===== src/rtl/inst_fetch_buffer_pkg.sv =====
// Shared constants and state encoding for the instruction fetch buffer and the Fetch stage.
package inst_fetch_buffer_pkg;

  localparam int INST_BYTES = 10;
  localparam int WORD_BYTES = 8;
  localparam int INSTBUS_W  = INST_BYTES * 8;
  localparam int LINE_WORDS = 3;
  localparam int LINE_W     = LINE_WORDS * WORD_BYTES * 8;

  typedef enum logic [1:0] {
    ST_IDLE = 2'd0,
    ST_FILL = 2'd1,
    ST_RESP = 2'd2
  } state_t;

  // Slots that must be valid for a window starting at byte offset off.
  function automatic logic [2:0] need_mask(input logic [2:0] off);
    return (off == 3'd7) ? 3'b111 : 3'b011;
  endfunction

endpackage


===== src/rtl/inst_fetch_buffer_if.sv =====
// CPU-side request/response and ROM-side req/ack signals of the instruction fetch buffer.
interface inst_fetch_buffer_if #(
  parameter int ADDR_W = 64
);
  import inst_fetch_buffer_pkg::*;

  logic                 req_i;
  logic [ADDR_W-1:0]    pc_i;
  logic                 flush_i;
  logic                 ready_o;
  logic                 inst_valid_o;
  logic [INSTBUS_W-1:0] inst_o;
  logic                 err_o;
  logic                 rom_req_o;
  logic [ADDR_W-1:0]    rom_addr_o;
  logic                 rom_ack_i;
  logic [63:0]          rom_data_i;
  logic                 rom_err_i;

  modport slave (
    input  req_i, pc_i, flush_i, rom_ack_i, rom_data_i, rom_err_i,
    output ready_o, inst_valid_o, inst_o, err_o, rom_req_o, rom_addr_o
  );

  modport master (
    output req_i, pc_i, flush_i, rom_ack_i, rom_data_i, rom_err_i,
    input  ready_o, inst_valid_o, inst_o, err_o, rom_req_o, rom_addr_o
  );

endinterface


===== src/rtl/inst_window_extract.sv =====
// Byte shifter: picks the 10-byte instruction window at byte offset off out of {w2,w1,w0}.
module inst_window_extract
  import inst_fetch_buffer_pkg::*;
(
  input  logic [LINE_W-1:0]    line,
  input  logic [2:0]           off,
  output logic [INSTBUS_W-1:0] window
);

  // The highest byte a window can reach is 7+9=16; the rest of w2 never contributes.
  logic unused_hi;
  assign unused_hi = ^line[LINE_W-1:8*17];

  always_comb begin
    window = '0;
    for (int i = 0; i < INST_BYTES; i++) begin
      window[INSTBUS_W-1-8*i -: 8] = line[8*(int'(off) + i) +: 8];
    end
  end

endmodule


===== src/rtl/inst_fetch_buffer.sv =====
// Instruction fetch buffer: 3-word line buffer in front of the instruction ROM, returning a 10-byte window per PC.
module inst_fetch_buffer
  import inst_fetch_buffer_pkg::*;
#(
  parameter int ADDR_W = 64
) (
  input  logic              clk,
  input  logic              rst,
  inst_fetch_buffer_if.slave bus
);

  localparam logic [ADDR_W-1:0] WORD_STEP = ADDR_W'(WORD_BYTES);

  state_t                state, state_n;
  logic [2:0]            v, v_n;
  logic [ADDR_W-1:0]     base_tag, base_tag_n;
  logic [2:0]            off, off_n;
  logic                  err_q, err_n;
  logic                  flush_pend, flush_pend_n;
  logic [INSTBUS_W-1:0]  inst_hold;
  logic [63:0]           w [LINE_WORDS];

  logic                  do_shift, do_wr;
  logic [1:0]            k;
  logic [2:0]            missing, v_fill, fill_mask, req_mask, v_shift;
  logic [ADDR_W-1:0]     req_base;
  logic                  same_line, next_line;
  logic [INSTBUS_W-1:0]  window, resp_window;

  assign req_base  = {bus.pc_i[ADDR_W-1:3], 3'b000};
  assign req_mask  = need_mask(bus.pc_i[2:0]);
  assign same_line = (req_base == base_tag);
  assign next_line = (req_base == base_tag + WORD_STEP);
  assign v_shift   = {1'b0, v[2:1]};
  assign fill_mask = need_mask(off);
  assign missing   = ~v & fill_mask;
  assign v_fill    = v | (3'b001 << k);

  always_comb begin
    if (missing[0])      k = 2'd0;
    else if (missing[1]) k = 2'd1;
    else                 k = 2'd2;
  end

  inst_window_extract u_extract (
    .line   ({w[2], w[1], w[0]}),
    .off    (off),
    .window (window)
  );

  assign resp_window = err_q ? '0 : window;

  always_ff @(posedge clk or posedge rst) begin
    if (rst) begin
      state      <= ST_IDLE;
      v          <= '0;
      base_tag   <= '0;
      off        <= '0;
      err_q      <= 1'b0;
      flush_pend <= 1'b0;
      inst_hold  <= '0;
    end else begin
      state      <= state_n;
      v          <= v_n;
      base_tag   <= base_tag_n;
      off        <= off_n;
      err_q      <= err_n;
      flush_pend <= flush_pend_n;
      if (state == ST_RESP) inst_hold <= resp_window;
    end
  end

  // Line words carry no reset; their valid bits above decide whether they are used.
  always_ff @(posedge clk) begin
    if (do_shift) begin
      w[0] <= w[1];
      w[1] <= w[2];
    end
    if (do_wr) w[k] <= bus.rom_data_i;
  end

  always_comb begin
    state_n      = state;
    v_n          = v;
    base_tag_n   = base_tag;
    off_n        = off;
    err_n        = err_q;
    flush_pend_n = flush_pend;
    do_shift     = 1'b0;
    do_wr        = 1'b0;
    unique case (state)
      ST_IDLE: begin
        if (bus.flush_i) v_n = '0;
        if (bus.req_i) begin
          off_n        = bus.pc_i[2:0];
          err_n        = 1'b0;
          flush_pend_n = 1'b0;
          if (bus.flush_i || !(same_line || next_line)) begin
            v_n        = '0;
            base_tag_n = req_base;
            state_n    = ST_FILL;
          end else if (same_line) begin
            state_n = ((v & req_mask) == req_mask) ? ST_RESP : ST_FILL;
          end else begin
            do_shift   = 1'b1;
            v_n        = v_shift;
            base_tag_n = req_base;
            state_n    = ((v_shift & req_mask) == req_mask) ? ST_RESP : ST_FILL;
          end
        end
      end
      ST_FILL: begin
        if (bus.flush_i) flush_pend_n = 1'b1;
        if (bus.rom_ack_i) begin
          // A flush seen at any point of the fill discards the returning word and the request.
          if (bus.flush_i || flush_pend) begin
            v_n          = '0;
            flush_pend_n = 1'b0;
            state_n      = ST_IDLE;
          end else if (bus.rom_err_i) begin
            v_n     = '0;
            err_n   = 1'b1;
            state_n = ST_RESP;
          end else begin
            do_wr = 1'b1;
            v_n   = v_fill;
            if ((v_fill & fill_mask) == fill_mask) state_n = ST_RESP;
          end
        end
      end
      ST_RESP: begin
        if (bus.flush_i) v_n = '0;
        state_n = ST_IDLE;
      end
      default: state_n = ST_IDLE;
    endcase
  end

  always_comb begin
    bus.ready_o      = (state == ST_IDLE);
    bus.inst_valid_o = (state == ST_RESP);
    bus.err_o        = (state == ST_RESP) && err_q;
    bus.rom_req_o    = (state == ST_FILL);
    bus.rom_addr_o   = (state == ST_FILL) ? base_tag + ADDR_W'({k, 3'b000}) : '0;
    bus.inst_o       = (state == ST_RESP) ? resp_window : inst_hold;
  end

endmodule

===== src/flat_wrapper.sv =====
// flat-port wrapper written by rule: the top's interface ports become plain ports
module inst_fetch_buffer_flat import inst_fetch_buffer_pkg::*;
#(
  parameter int ADDR_W = 64
)
  (clk, rst, bus_req_i, bus_pc_i, bus_flush_i, bus_rom_ack_i, bus_rom_data_i, bus_rom_err_i, bus_ready_o, bus_inst_valid_o, bus_inst_o, bus_err_o, bus_rom_req_o, bus_rom_addr_o);
  inst_fetch_buffer_if #(.ADDR_W(ADDR_W)) bus_i ();
  input  logic clk;
  input  logic rst;
  input wire logic [$bits(bus_i.req_i)-1:0] bus_req_i;
  input wire logic [$bits(bus_i.pc_i)-1:0] bus_pc_i;
  input wire logic [$bits(bus_i.flush_i)-1:0] bus_flush_i;
  input wire logic [$bits(bus_i.rom_ack_i)-1:0] bus_rom_ack_i;
  input wire logic [$bits(bus_i.rom_data_i)-1:0] bus_rom_data_i;
  input wire logic [$bits(bus_i.rom_err_i)-1:0] bus_rom_err_i;
  output wire logic [$bits(bus_i.ready_o)-1:0] bus_ready_o;
  output wire logic [$bits(bus_i.inst_valid_o)-1:0] bus_inst_valid_o;
  output wire logic [$bits(bus_i.inst_o)-1:0] bus_inst_o;
  output wire logic [$bits(bus_i.err_o)-1:0] bus_err_o;
  output wire logic [$bits(bus_i.rom_req_o)-1:0] bus_rom_req_o;
  output wire logic [$bits(bus_i.rom_addr_o)-1:0] bus_rom_addr_o;
  assign bus_i.req_i = bus_req_i;
  assign bus_i.pc_i = bus_pc_i;
  assign bus_i.flush_i = bus_flush_i;
  assign bus_i.rom_ack_i = bus_rom_ack_i;
  assign bus_i.rom_data_i = bus_rom_data_i;
  assign bus_i.rom_err_i = bus_rom_err_i;
  assign bus_ready_o = bus_i.ready_o;
  assign bus_inst_valid_o = bus_i.inst_valid_o;
  assign bus_inst_o = bus_i.inst_o;
  assign bus_err_o = bus_i.err_o;
  assign bus_rom_req_o = bus_i.rom_req_o;
  assign bus_rom_addr_o = bus_i.rom_addr_o;
  inst_fetch_buffer #(.ADDR_W(ADDR_W)) u_core (.clk(clk), .rst(rst), .bus(bus_i));
endmodule

===== config.mk =====
export PLATFORM = asap7
export DESIGN_NAME = inst_fetch_buffer_flat
export DESIGN_NICKNAME = d
export VERILOG_FILES = /design/src/rtl/inst_fetch_buffer_pkg.sv /design/src/rtl/inst_fetch_buffer_if.sv /design/src/rtl/inst_window_extract.sv /design/src/rtl/inst_fetch_buffer.sv /design/src/flat_wrapper.sv
export SDC_FILE = /design/constraint.sdc
export NUM_CORES = 1
export LEC_CHECK = 0
export BUFFER_PORTS_ARGS = -buffer_cell BUFx2_ASAP7_75t_R
export CORE_UTILIZATION = 30
export CORNER = BC
export DETAILED_ROUTE_END_ITERATION = 10
export PLACE_DENSITY_LB_ADDON = 0.05
export SLEW_MARGIN = 0
export SYNTH_ARGS = -nofsm -noshare
export SYNTH_HDL_FRONTEND = slang
export SYNTH_HIERARCHICAL = 1
export SYNTH_MINIMUM_KEEP_SIZE = 0
export SYNTH_SLANG_ARGS = --single-unit

===== constraint.sdc =====
# times in ps, capacitances in fF
create_clock -name clk -period 1140 [get_ports clk]
set_input_delay 114 -clock clk [delete_from_list [all_inputs] [get_ports clk]]
set_output_delay 114 -clock clk [all_outputs]
set_load 5 [all_outputs]

==> key figures, run 1 <==
STA
  • Slew margin rel.: between 20% and 30%
  • Final period util: 56.7%
  • RSZ-0062 raised after global routing: no
  • Endpoints failing hold: 0
  • Final setup fails: 0
  • Slew @ Worst Pin: ~230 ps
  • Post-Route Skew: between 10 and 15 ps
  • Setup TNS Final: 0 ps
  • Slew Limit Fails: 0
  • Min cycle time layout: between 600 and 700 ps
  • Max frequency: approximately 1500 MHz

Pwr
  • Clock share of power: 11.3%
  • Sw Ratio: between 40% and 50%
  • Worst ir drop on vdd: approximately 1800 uV
  • Pwr/cell area: 9230 mW/mm^2
  • Leakage: about 220 nW
  • Sequential Power Share: between 20% and 30%
  • Int Pwr: between 0.0015 and 0.002 W
  • Gate power share: 60.0%
  • P_sw: 0.00147 W

Route
  • DRC: 0
  • Wl on M2: a little under 5000 microns
  • Via count: around 28,000
  • M4 WL post-DR: just under 900 microns
  • Final WL: 12,300 microns
  • Post-route ant nets: 0
  • Initial DRC count: 694
  • Routed len/inst: roughly 3.8 microns
  • Drt pass-1 iters: 6
  • Vias per cell: 8.50
  • M3 WL: 6230 microns

Finish
  • Design area: about 370 sq um
  • FF+latch area: approximately 110 sq um
  • Commonest non-fill, non-tap cell in the layout: AO21x1
  • Share of cells above drive strength 1: 31.8%
  • # diodes: 0
  • Synth-to-Final Area Change: 7.63%
  • Nets: just over 3,000
  • Multi-input gate area: roughly 190 sq um
  • Most frequent cells in the layout: AO21x1, BUFx2, INVx1
  • # fillers: approximately 5,500

Global routing
  • GRT overflow: 0
  • Pin count of the biggest net entering global routing: 91
  • First-pass GRT wire length: around 17,000 microns
  • GRT Total Usage: between 10% and 20%
  • Vias in the first global route: 23,700

Hold path
  • WHS Endpoint: u_core/inst_hold[45]
  • Hold path cells: 2
  • Worst Hold Launch: u_core/inst_hold[45]
  • Hold Crit Class: reg2reg

Synthesis
  • Mapped Cells: between 2,000 and 3,000
  • Post-Syn Area: about 340 sq um
  • Syn avg cell area: between 0.1 and 0.15 sq um
  • Yosys warns: 34

Floorplan
  • Die X: roughly 36 microns
  • Core area: 0.00112 sq mm
  • Die area: 0.00127 sq mm
  • Initial Util: roughly 30%
  • Die Span Y: approximately 36 microns
  • Row count: 124
  • I/O Pins: 282

Clock tree
  • Post-CTS Setup Repair Bufs: 0
  • TritonCTS Buffers: 21
  • Insertion delay to the later sink of the worst-skew pair: approximately 77 ps
  • Clock tree sinks: 343
  • Root Driver: BUFx8
  • Max H-tree Level: 1
  • CTS tree: built
  • Post-CTS Hold Fix Bufs: 0
  • Clock-pin slew on the worst setup and hold paths: about 14 ps
  • Clk buf depth: 3
  • Post-cts sizing count: 0

Placement
  • Routability Congestion: about 0.64
  • Port Buffer Count: roughly 280
  • Placed inst area: roughly 360 sq um
  • Dpl hpwl: slightly above 9000 microns

Critical path
  • CP required: approximately 1200 ps
  • R2R Setup Slk: slightly below 500 ps
  • CP arrival: about 710 ps
  • Critical path startpoint category: flop
  • CP max FO: 80
  • CP endpoint kind: flop
  • Crit Reg-Reg Endpoint: u_core/w[0][54]
  • R2R Path Start: u_core/base_tag[3]
  • R2R cell count: 12
  • WS Path Type: reg2reg

Flow run
  • Max cap viols: 0

Status
  • Status: finished clean
power groups by stage:
stage | sequential [W] | clock [W] | combinational, W
global placement | 0.000981 | 0 | 0.00202
floorplan | 0.000890 | 0 | 0.00174
detailed placement | 0.000981 | 0 | 0.00202
CTS | 0.000968 | 0.000389 | 0.00203
global route | 0.000981 | 0.000402 | 0.00210
finish | 0.000967 | 0.000382 | 0.00203
cell type report:
type | count | area share, %
repair buffers | 296 | 6.08
tie cells | 154 | 1.84
well taps | 311 | 2.48
clock inverters | 10 | 0.251
clock buffers | 28 | 2.12
inverters | 254 | 3.06
multi-input cells | 1869 | 53.2
flip-flops and latches | 343 | 31.0
worst max-delay path by stage:
| stage | from | to | depth (start not counted) |
|---|---|---|---|
| finish | u_core/base_tag[3] | u_core/w[0][54] | 12 |
| detailed placement | bus_pc_i[52] | u_core/w[0][11] | 12 |
| global placement | bus_pc_i[52] | u_core/w[1][3] | 12 |
| CTS | u_core/v[1] | bus_rom_addr_o[63] | 11 |
| global route | u_core/base_tag[4] | u_core/w[0][54] | 12 |
| floorplan | u_core/v[1] | bus_rom_addr_o[63] | 12 |
per-stage QoR:
| step | hold slack [ps] | total power, W | setup slack [ps] | utilization [%] | std cells |
|---|---|---|---|---|---|
| after CTS | 42.4 | 0.00338 | 527 | 32.5 | 3264 |
| after detailed placement | 47.2 | 0.00300 | 573 | 31.7 | 3226 |
| after floorplan | 48.0 | 0.00263 | 671 | - | 2867 |
| after global routing | 46.0 | 0.00349 | 497 | 32.5 | 3265 |
| final | 47.7 | 0.00338 | 494 | 32.5 | 3265 |
| after global placement | 47.7 | 0.00300 | 585 | 31.7 | 3226 |
routing by layer:
metal	track usage (%)	share of wire [%]	up-vias
M1	-	-	9817
M2	25.2	39	16000
M3	24.1	51	1652
M4	2.28	7.0	266
M5	1.96	2.8	8
M6	0.0245	0.073	2
M7	0.122	0.12	-
registers in the layout, summed over array words and instances, names as in the netlist:
signal / cells
u_core/v: 3
u_core/flush_pend: 1
u_core/err_q: 1
u_core/off: 3
u_core/state: 2
u_core/inst_hold: 80
u_core/w: 192
u_core/base_tag: 61
worst max-delay path: stages, from the launching register on:
cell         delay [ps]
DFFASRHQNx1          65
OR3x1                49
OR4x1                61
OR3x1                47
OR4x1                30
AND4x1               16
AND5x1               20
AND4x1               17
AND2x6               31
BUFx6f               43
BUFx16f              36
NAND3x1              42
OA211x2              23
(Power assumes the default switching activity.)
==> run 2: changes to the inputs <==
==> constraint.sdc (replaced) <==
# times in ps, capacitances in fF
create_clock -name clk -period 580 [get_ports clk]
set_input_delay 58 -clock clk [delete_from_list [all_inputs] [get_ports clk]]
set_output_delay 58 -clock clk [all_outputs]
set_load 5 [all_outputs]
==> run 2 against run 1 <==
  * First-iteration DRC count grew 1.7%
  * Routed wire length is 0.25% higher
  * Hold slack got worse by 42 ps
  * Core utilization up 1.2 points
  * Total power grew 99%
  * Count of clock-buffer cells in the layout grew 4
  * Final area up 3.6%
  * Clock skew is 2.0 ps higher
  * Final cell count up 4.7%
==> key figures, run 2 (synthesized netlist as in run 1, its figures left out) <==
Pwr
  • Worst ir drop on vdd: 3310 uV (+80%)
  • Sequential Power Share: 28.3% (-0.3 points)
  • Gate power share: 59.8% (-0.2 points)
  • Pwr/cell area: 17,800 mW/mm^2 (+92%)
  • Clock share of power: 11.9% (+0.6 points)
  • P_sw: 0.00290 W (+98%)
  • Leakage: 229 nW (+4.2%)
  • Sw Ratio: 43.1% (-0.35 points)
  • Int Pwr: 0.00383 W (+100%)

Critical path
  • CP max FO: 9 (-89%)
  • CP endpoint kind: primary output
  • WS Path Type: reg2out
  • CP arrival: 483 ps (-223 ps)
  • R2R cell count: 11 (-1)
  • Critical path startpoint category: flop
  • CP required: 522 ps (-678 ps)

STA
  • WHS: 5.96 ps (-41.8 ps)
  • Max frequency: roughly 1800 MHz
  • Final period util: between 90% and 100%
  • Slew margin rel.: 15.1% (-11 points)
  • Min cycle time layout: 541 ps
  • Slew @ Worst Pin: 272 ps (+36.8 ps)
  • Slew Limit Fails: 0 (unchanged)
  • Endpoints failing hold: 0 (unchanged)
  • RSZ-0062 raised after global routing: no
  • Setup TNS Final: 0 ps (unchanged)
  • Post-Route Skew: 12.4 ps (+2.03 ps)
  • Final setup fails: 0 (unchanged)

Route
  • DRC: 0 (unchanged)
  • Wl on M2: 4830 microns (-0.27%)
  • M3 WL: 6250 microns (+0.29%)
  • Vias per cell: 8.34 (-1.9%)
  • Initial DRC count: 706 (+1.7%)
  • Final WL: 12,300 microns (+0.25%)
  • Via count: 28,500 (+2.8%)
  • Routed len/inst: 3.61 microns (-4.3%)
  • M4 WL post-DR: 816 microns (-5.7%)
  • Post-route ant nets: 0 (unchanged)
  • Drt pass-1 iters: 4 (-2)

Global routing
  • GRT Total Usage: 11.2% (+0.067 points)
  • First-pass GRT wire length: 17,000 microns (+1.0%)
  • Vias in the first global route: 24,600 (+3.6%)
  • Pin count of the biggest net entering global routing: 104 (+14%)
  • GRT overflow: 0 (unchanged)

Finish
  • # diodes: 0 (unchanged)
  • Nets: 3,229 (+5.1%)
  • Top flop regs: u_core/w x192, u_core/inst_hold x80, u_core/base_tag x61
  • Commonest non-fill, non-tap cell in the layout: BUFx2
  • Largest Register: u_core/w
  • Synth-to-Final Area Change: 11.5%
  • Share of cells above drive strength 1: 35.2% (+3.4 points)
  • Most frequent cells in the layout: BUFx2, AO21x1, INVx1
  • Max reg flops: 192 (unchanged)
  • Design area: 379 sq um (+3.6%)

Placement
  • Port Buffer Count: 278 (unchanged)
  • Placed inst area: 359 sq um (+0.53%)
  • Dpl hpwl: 9610 microns (+3.1%)
  • Routability Congestion: 0.631 (-1.2%)

Hold path
  • Hold Crit Class: in2reg
  • Hold path cells: 3 (+1)

Clock tree
  • Clk buf depth: 3 (unchanged)
  • Root Driver: BUFx8
  • CTS tree: built
  • TritonCTS Buffers: 22 (+4.8%)
  • Clock-pin slew on the worst setup and hold paths: 15 ps (about the same)
  • Max H-tree Level: 1 (unchanged)
  • Post-cts sizing count: 0 (unchanged)
  • Post-CTS Setup Repair Bufs: 0 (unchanged)
  • Insertion delay to the later sink of the worst-skew pair: 81 ps (+3 ps)
  • Clock tree sinks: 343 (unchanged)

Floorplan
  • Die X: 35.7 microns (unchanged)
  • Die Span Y: 35.7 microns (unchanged)
  • Row count: 124 (unchanged)
  • Die area: 0.00127 sq mm (unchanged)
  • Initial Util: 30.2% (unchanged)
  • Core area: 0.00112 sq mm (unchanged)
  • I/O Pins: 282 (unchanged)

Status
  • Status: finished clean

Flow run
  • Max cap viols: 0 (unchanged)
-- run 2: changes by cell type in the layout (fill, tap and decap cells not counted), moves of 3 or more --
cell,delta
BUFx3,+5
INVx5,-4
BUFx2,+141
BUFx12,+3
BUFx6f,+10
-- run 2: layer usage --
layer  global-route usage, %  vias to the layer above  part of all wire [%]
M1                         -                    10100                     -
M2                      25.2                    16400                    39
M3                      24.2                     1676                    51
M4                      2.08                      282                   6.6
M5                      2.60                        2                   3.6
M6                         0                        0                     0
M7                         0                        -                     0
-- run 2: power by group through the flow --
stage / combinational (W) / clock, W / sequential (W)
floorplan: 0.00343 / 0 / 0.00175
global placement: 0.00399 / 0 / 0.00193
detailed placement: 0.00398 / 0 / 0.00193
CTS: 0.00402 / 0.000813 / 0.00190
global route: 0.00417 / 0.000838 / 0.00193
finish: 0.00403 / 0.000799 / 0.00190
-- run 2: layout make-up --
type	instances	area, sq um
Clock buffer	32	8.86
Fill cell	5537	746
Timing Repair Buffer	451	34.1
Multi-Input combinational cell	1869	195
Sequential cell	343	113
Tap cell	311	9.07
Tie cell	154	6.74
Inverter	254	11.2
Clock inverter	6	1.01
-- run 2: worst max-delay path, stage by stage, from the launching register on --
cell	delay (ps)
DFFASRHQNx1	63
AO21x1	30
OR3x1	37
OR3x1	41
OR3x1	37
OR2x2	33
OR3x1	31
OR5x1	43
OR2x2	23
XOR2x2	24
AND2x2	14
BUFx2	19
-- run 2: final timing paths --
path	start	endpoint	slack, ps
worst min register to register	u_core/inst_hold[49]	u_core/inst_hold[49]	48
worst min-delay path	bus_rom_ack_i	u_core/flush_pend	6
worst max-delay path	u_core/v[1]	bus_rom_addr_o[63]	39
worst max register to register	u_core/base_tag[3]	u_core/w[0][29]	93
min in group asynchronous	rst	u_core/inst_hold[33]	8
max in group asynchronous	rst	u_core/v[0]	427
-- run 2: through the flow --
step                worst slack [ps]  power (W)  std cells  util, %
finish                          38.6    0.00673       3420     33.7
global route                    26.2    0.00694       3420     33.7
CTS                             35.7    0.00673       3420     33.7
detailed placement               103    0.00591       3241     31.9
global placement                 106    0.00592       3241     31.9
floorplan                        167    0.00517       2867        -
-- run 2: timing repair --
| item | in CTS | in global routing |
|---|---|---|
| endpoints found under the hold margin | 223 | 0 |
| hold buffers | 141 | 0 |
| setup endpoints to repair | 0 | 0 |
==> run 3: changes to the inputs <==
--- a/config.mk
+++ b/config.mk
@@ -9,6 +9,7 @@
 export CORE_UTILIZATION = 30
 export CORNER = BC
 export DETAILED_ROUTE_END_ITERATION = 10
+export HOLD_SLACK_MARGIN = 8.0
 export PLACE_DENSITY_LB_ADDON = 0.05
 export SLEW_MARGIN = 0
 export SYNTH_ARGS = -nofsm -noshare
==> run 3 against run 2 <==
  * Critical path type unchanged
  * Largest power group unchanged
  * First-iteration DRC count down 3.7%
  * Clock skew down 0.26 ps
  * Clock power about the same
  * Register-to-register slack worse by 9 ps
  * Hold slack better by 8.3 ps
==> key figures, run 3 (synthesized netlist as in run 1, its figures left out) <==
Floorplan
  • Core area: 0.00112 sq mm (unchanged)
  • Initial Util: 30.2% (unchanged)
  • Die Span Y: 35.7 microns (unchanged)
  • I/O Pins: 282 (unchanged)
  • Die area: 0.00127 sq mm (unchanged)
  • Die X: 35.7 microns (unchanged)
  • Row count: 124 (unchanged)

Placement
  • Port Buffer Count: 278 (unchanged)
  • Routability Congestion: 0.631 (unchanged)
  • Pre-CTS setup slack: 103 ps (unchanged)
  • Dpl hpwl: 9610 microns (unchanged)
  • Placed inst area: 359 sq um (unchanged)

Route
  • Final WL: 12,400 microns (+0.75%)
  • Vias per cell: 8.18 (-1.9%)
  • Post-route ant nets: 0 (unchanged)
  • Routed len/inst: 3.52 microns (-2.3%)
  • Drt pass-1 iters: 4 (unchanged)
  • Via count: 28,900 (+1.2%)
  • Initial DRC count: 680 (-3.7%)
  • M4 WL post-DR: 817 microns (+0.12%)
  • M3 WL: 6300 microns (+0.90%)
  • Wl on M2: 4860 microns (+0.64%)
  • DRC: 0 (unchanged)

Finish
  • Largest Register: u_core/w
  • Nets: 3,337 (+3.3%)
  • Most frequent cells in the layout: BUFx2, AO21x1, INVx1
  • Commonest non-fill, non-tap cell in the layout: BUFx2
  • Top flop regs: u_core/w x192, u_core/inst_hold x80, u_core/base_tag x61
  • Share of cells above drive strength 1: 37.3% (+2.2 points)
  • Max reg flops: 192 (unchanged)
  • # diodes: 0 (unchanged)
  • Synth-to-Final Area Change: 13.8%
  • Design area: 387 sq um (+2.1%)

Pwr
  • Worst ir drop on vdd: 3300 uV (-0.26%)
  • P_sw: 0.00291 W (+0.36%)
  • Sequential Power Share: 28.2% (about the same)
  • Leakage: 234 nW (+2.1%)
  • Int Pwr: 0.00385 W (+0.37%)
  • Sw Ratio: 43.1% (about the same)
  • Clock share of power: 11.8% (about the same)
  • Gate power share: 60.0% (+0.2 points)
  • Pwr/cell area: 17,500 mW/mm^2 (-1.7%)

STA
  • Min cycle time layout: 541 ps (-0.0176 ps)
  • Endpoints failing hold: 0 (unchanged)
  • Setup TNS Final: 0 ps (unchanged)
  • Final WS setup: 38.7 ps (+0.0176 ps)
  • Final period util: 93.3% (about the same)
  • Slew Limit Fails: 0 (unchanged)
  • Slew @ Worst Pin: 260 ps (-12.0 ps)
  • RSZ-0062 raised after global routing: no
  • Final setup fails: 0 (unchanged)
  • Slew margin rel.: 18.9% (+3.8 points)
  • Post-Route Skew: 12.1 ps (-0.262 ps)
  • Max frequency: 1850 MHz (about the same)
  • WHS: 14.2 ps (+8.26 ps)

Critical path
  • CP top delay family: simple AND/OR/NAND/NOR gates
  • CP endpoint kind: primary output
  • Critical-path cell with the highest stage delay: DFFASRHQNx1
  • R2R cell count: 11 (unchanged)
  • Worst Path Buf+Inv: 1 (unchanged)
  • Slowest stage delay, CP: 63 ps (about the same)
  • CP required: 522 ps (about the same)
  • Critical path startpoint category: flop
  • WP depth: 11 (unchanged)
  • CP arrival: 483 ps (about the same)
  • CP max FO: 9 (unchanged)
  • WS Path Type: reg2out
  • Worst path cell trace: AO21x1 -> OR3x1 -> OR3x1 -> OR3x1 -> OR2x2 -> OR3x1 -> OR5x1 -> OR2x2 -> XOR2x2 -> AND2x2 -> BUFx2
  • Cell mode on critical path: OR3x1

Global routing
  • GRT Total Usage: 11.3% (+0.088 points)
  • First-pass GRT wire length: 17,200 microns (+1.0%)
  • Vias in the first global route: 25,100 (+2.3%)
  • Pin count of the biggest net entering global routing: 104 (unchanged)
  • GRT overflow: 0 (unchanged)

Clock tree
  • Root Driver: BUFx8
  • TritonCTS Buffers: 22 (unchanged)
  • CTS tree: built
  • Clk buf depth: 3 (unchanged)
  • Post-CTS Setup Repair Bufs: 0 (unchanged)
  • Clock-pin slew on the worst setup and hold paths: 14 ps (about the same)
  • Insertion delay to the later sink of the worst-skew pair: 81 ps (about the same)
  • Max H-tree Level: 1 (unchanged)
  • Post-cts sizing count: 0 (unchanged)
  • Clock tree sinks: 343 (unchanged)

Hold path
  • Hold Crit Class: in2reg
  • Hold path cells: 3 (unchanged)

Flow run
  • Max cap viols: 0 (unchanged)

Status
  • Status: finished clean
-- run 3: worst paths after layout --
check	from	slack [ps]	to
min in group asynchronous	rst	19	u_core/inst_hold[33]
worst max register to register	u_core/base_tag[3]	84	u_core/w[0][29]
worst max-delay path	u_core/v[1]	39	bus_rom_addr_o[63]
worst min-delay path	bus_pc_i[4]	14	u_core/base_tag[4]
worst min register to register	u_core/inst_hold[49]	48	u_core/inst_hold[49]
max in group asynchronous	rst	418	u_core/v[0]
-- run 3: per-layer routing --
metal / part of all wire, % / GRT usage [%]
M6: 0 / 0
M7: 0 / 0
M4: 6.6 / 2.00
M5: 3.6 / 2.60
M2: 39 / 25.3
M3: 51 / 24.5
-- run 3: repair_timing --
action                                  CTS  global route
hold buffers                            249             0
endpoints found under the hold margin   281             0
endpoints found under the setup margin    0             0
-- run 3: stage by stage --
step | util, % | instances | power (W)
3_5_place_dp | 31.9 | 3241 | 0.00591
5_1_grt | 34.4 | 3528 | 0.00696
4_1_cts | 34.4 | 3528 | 0.00675
2_1_floorplan | - | 2867 | 0.00517
3_3_place_gp | 31.9 | 3241 | 0.00592
6_report | 34.4 | 3528 | 0.00675
-- run 3: cell type report --
cell class              count  area, sq um
fillers                  5608          738
tie cells                 154         6.74
well taps                 311         9.07
clock buffers              32         8.86
repair buffers            559         42.0
multi-input cells        1869          195
flip-flops and latches    343          113
inverters                 254         11.2
clock inverters             6         1.01
-- run 3: worst min-delay path: cells and delay by family --
family | cells | cell delay (ps)
AOI/OAI and AO/OA | 1 | 17
buffers and inverters | 2 | 26
-- run 3: power by group through the flow --
stage,combinational [W],sequential [W],clock (W)
floorplan,0.00343,0.00175,0
global placement,0.00399,0.00193,0
detailed placement,0.00398,0.00193,0
CTS,0.00404,0.00190,0.000813
global route,0.00419,0.00193,0.000838
finish,0.00405,0.00190,0.000799
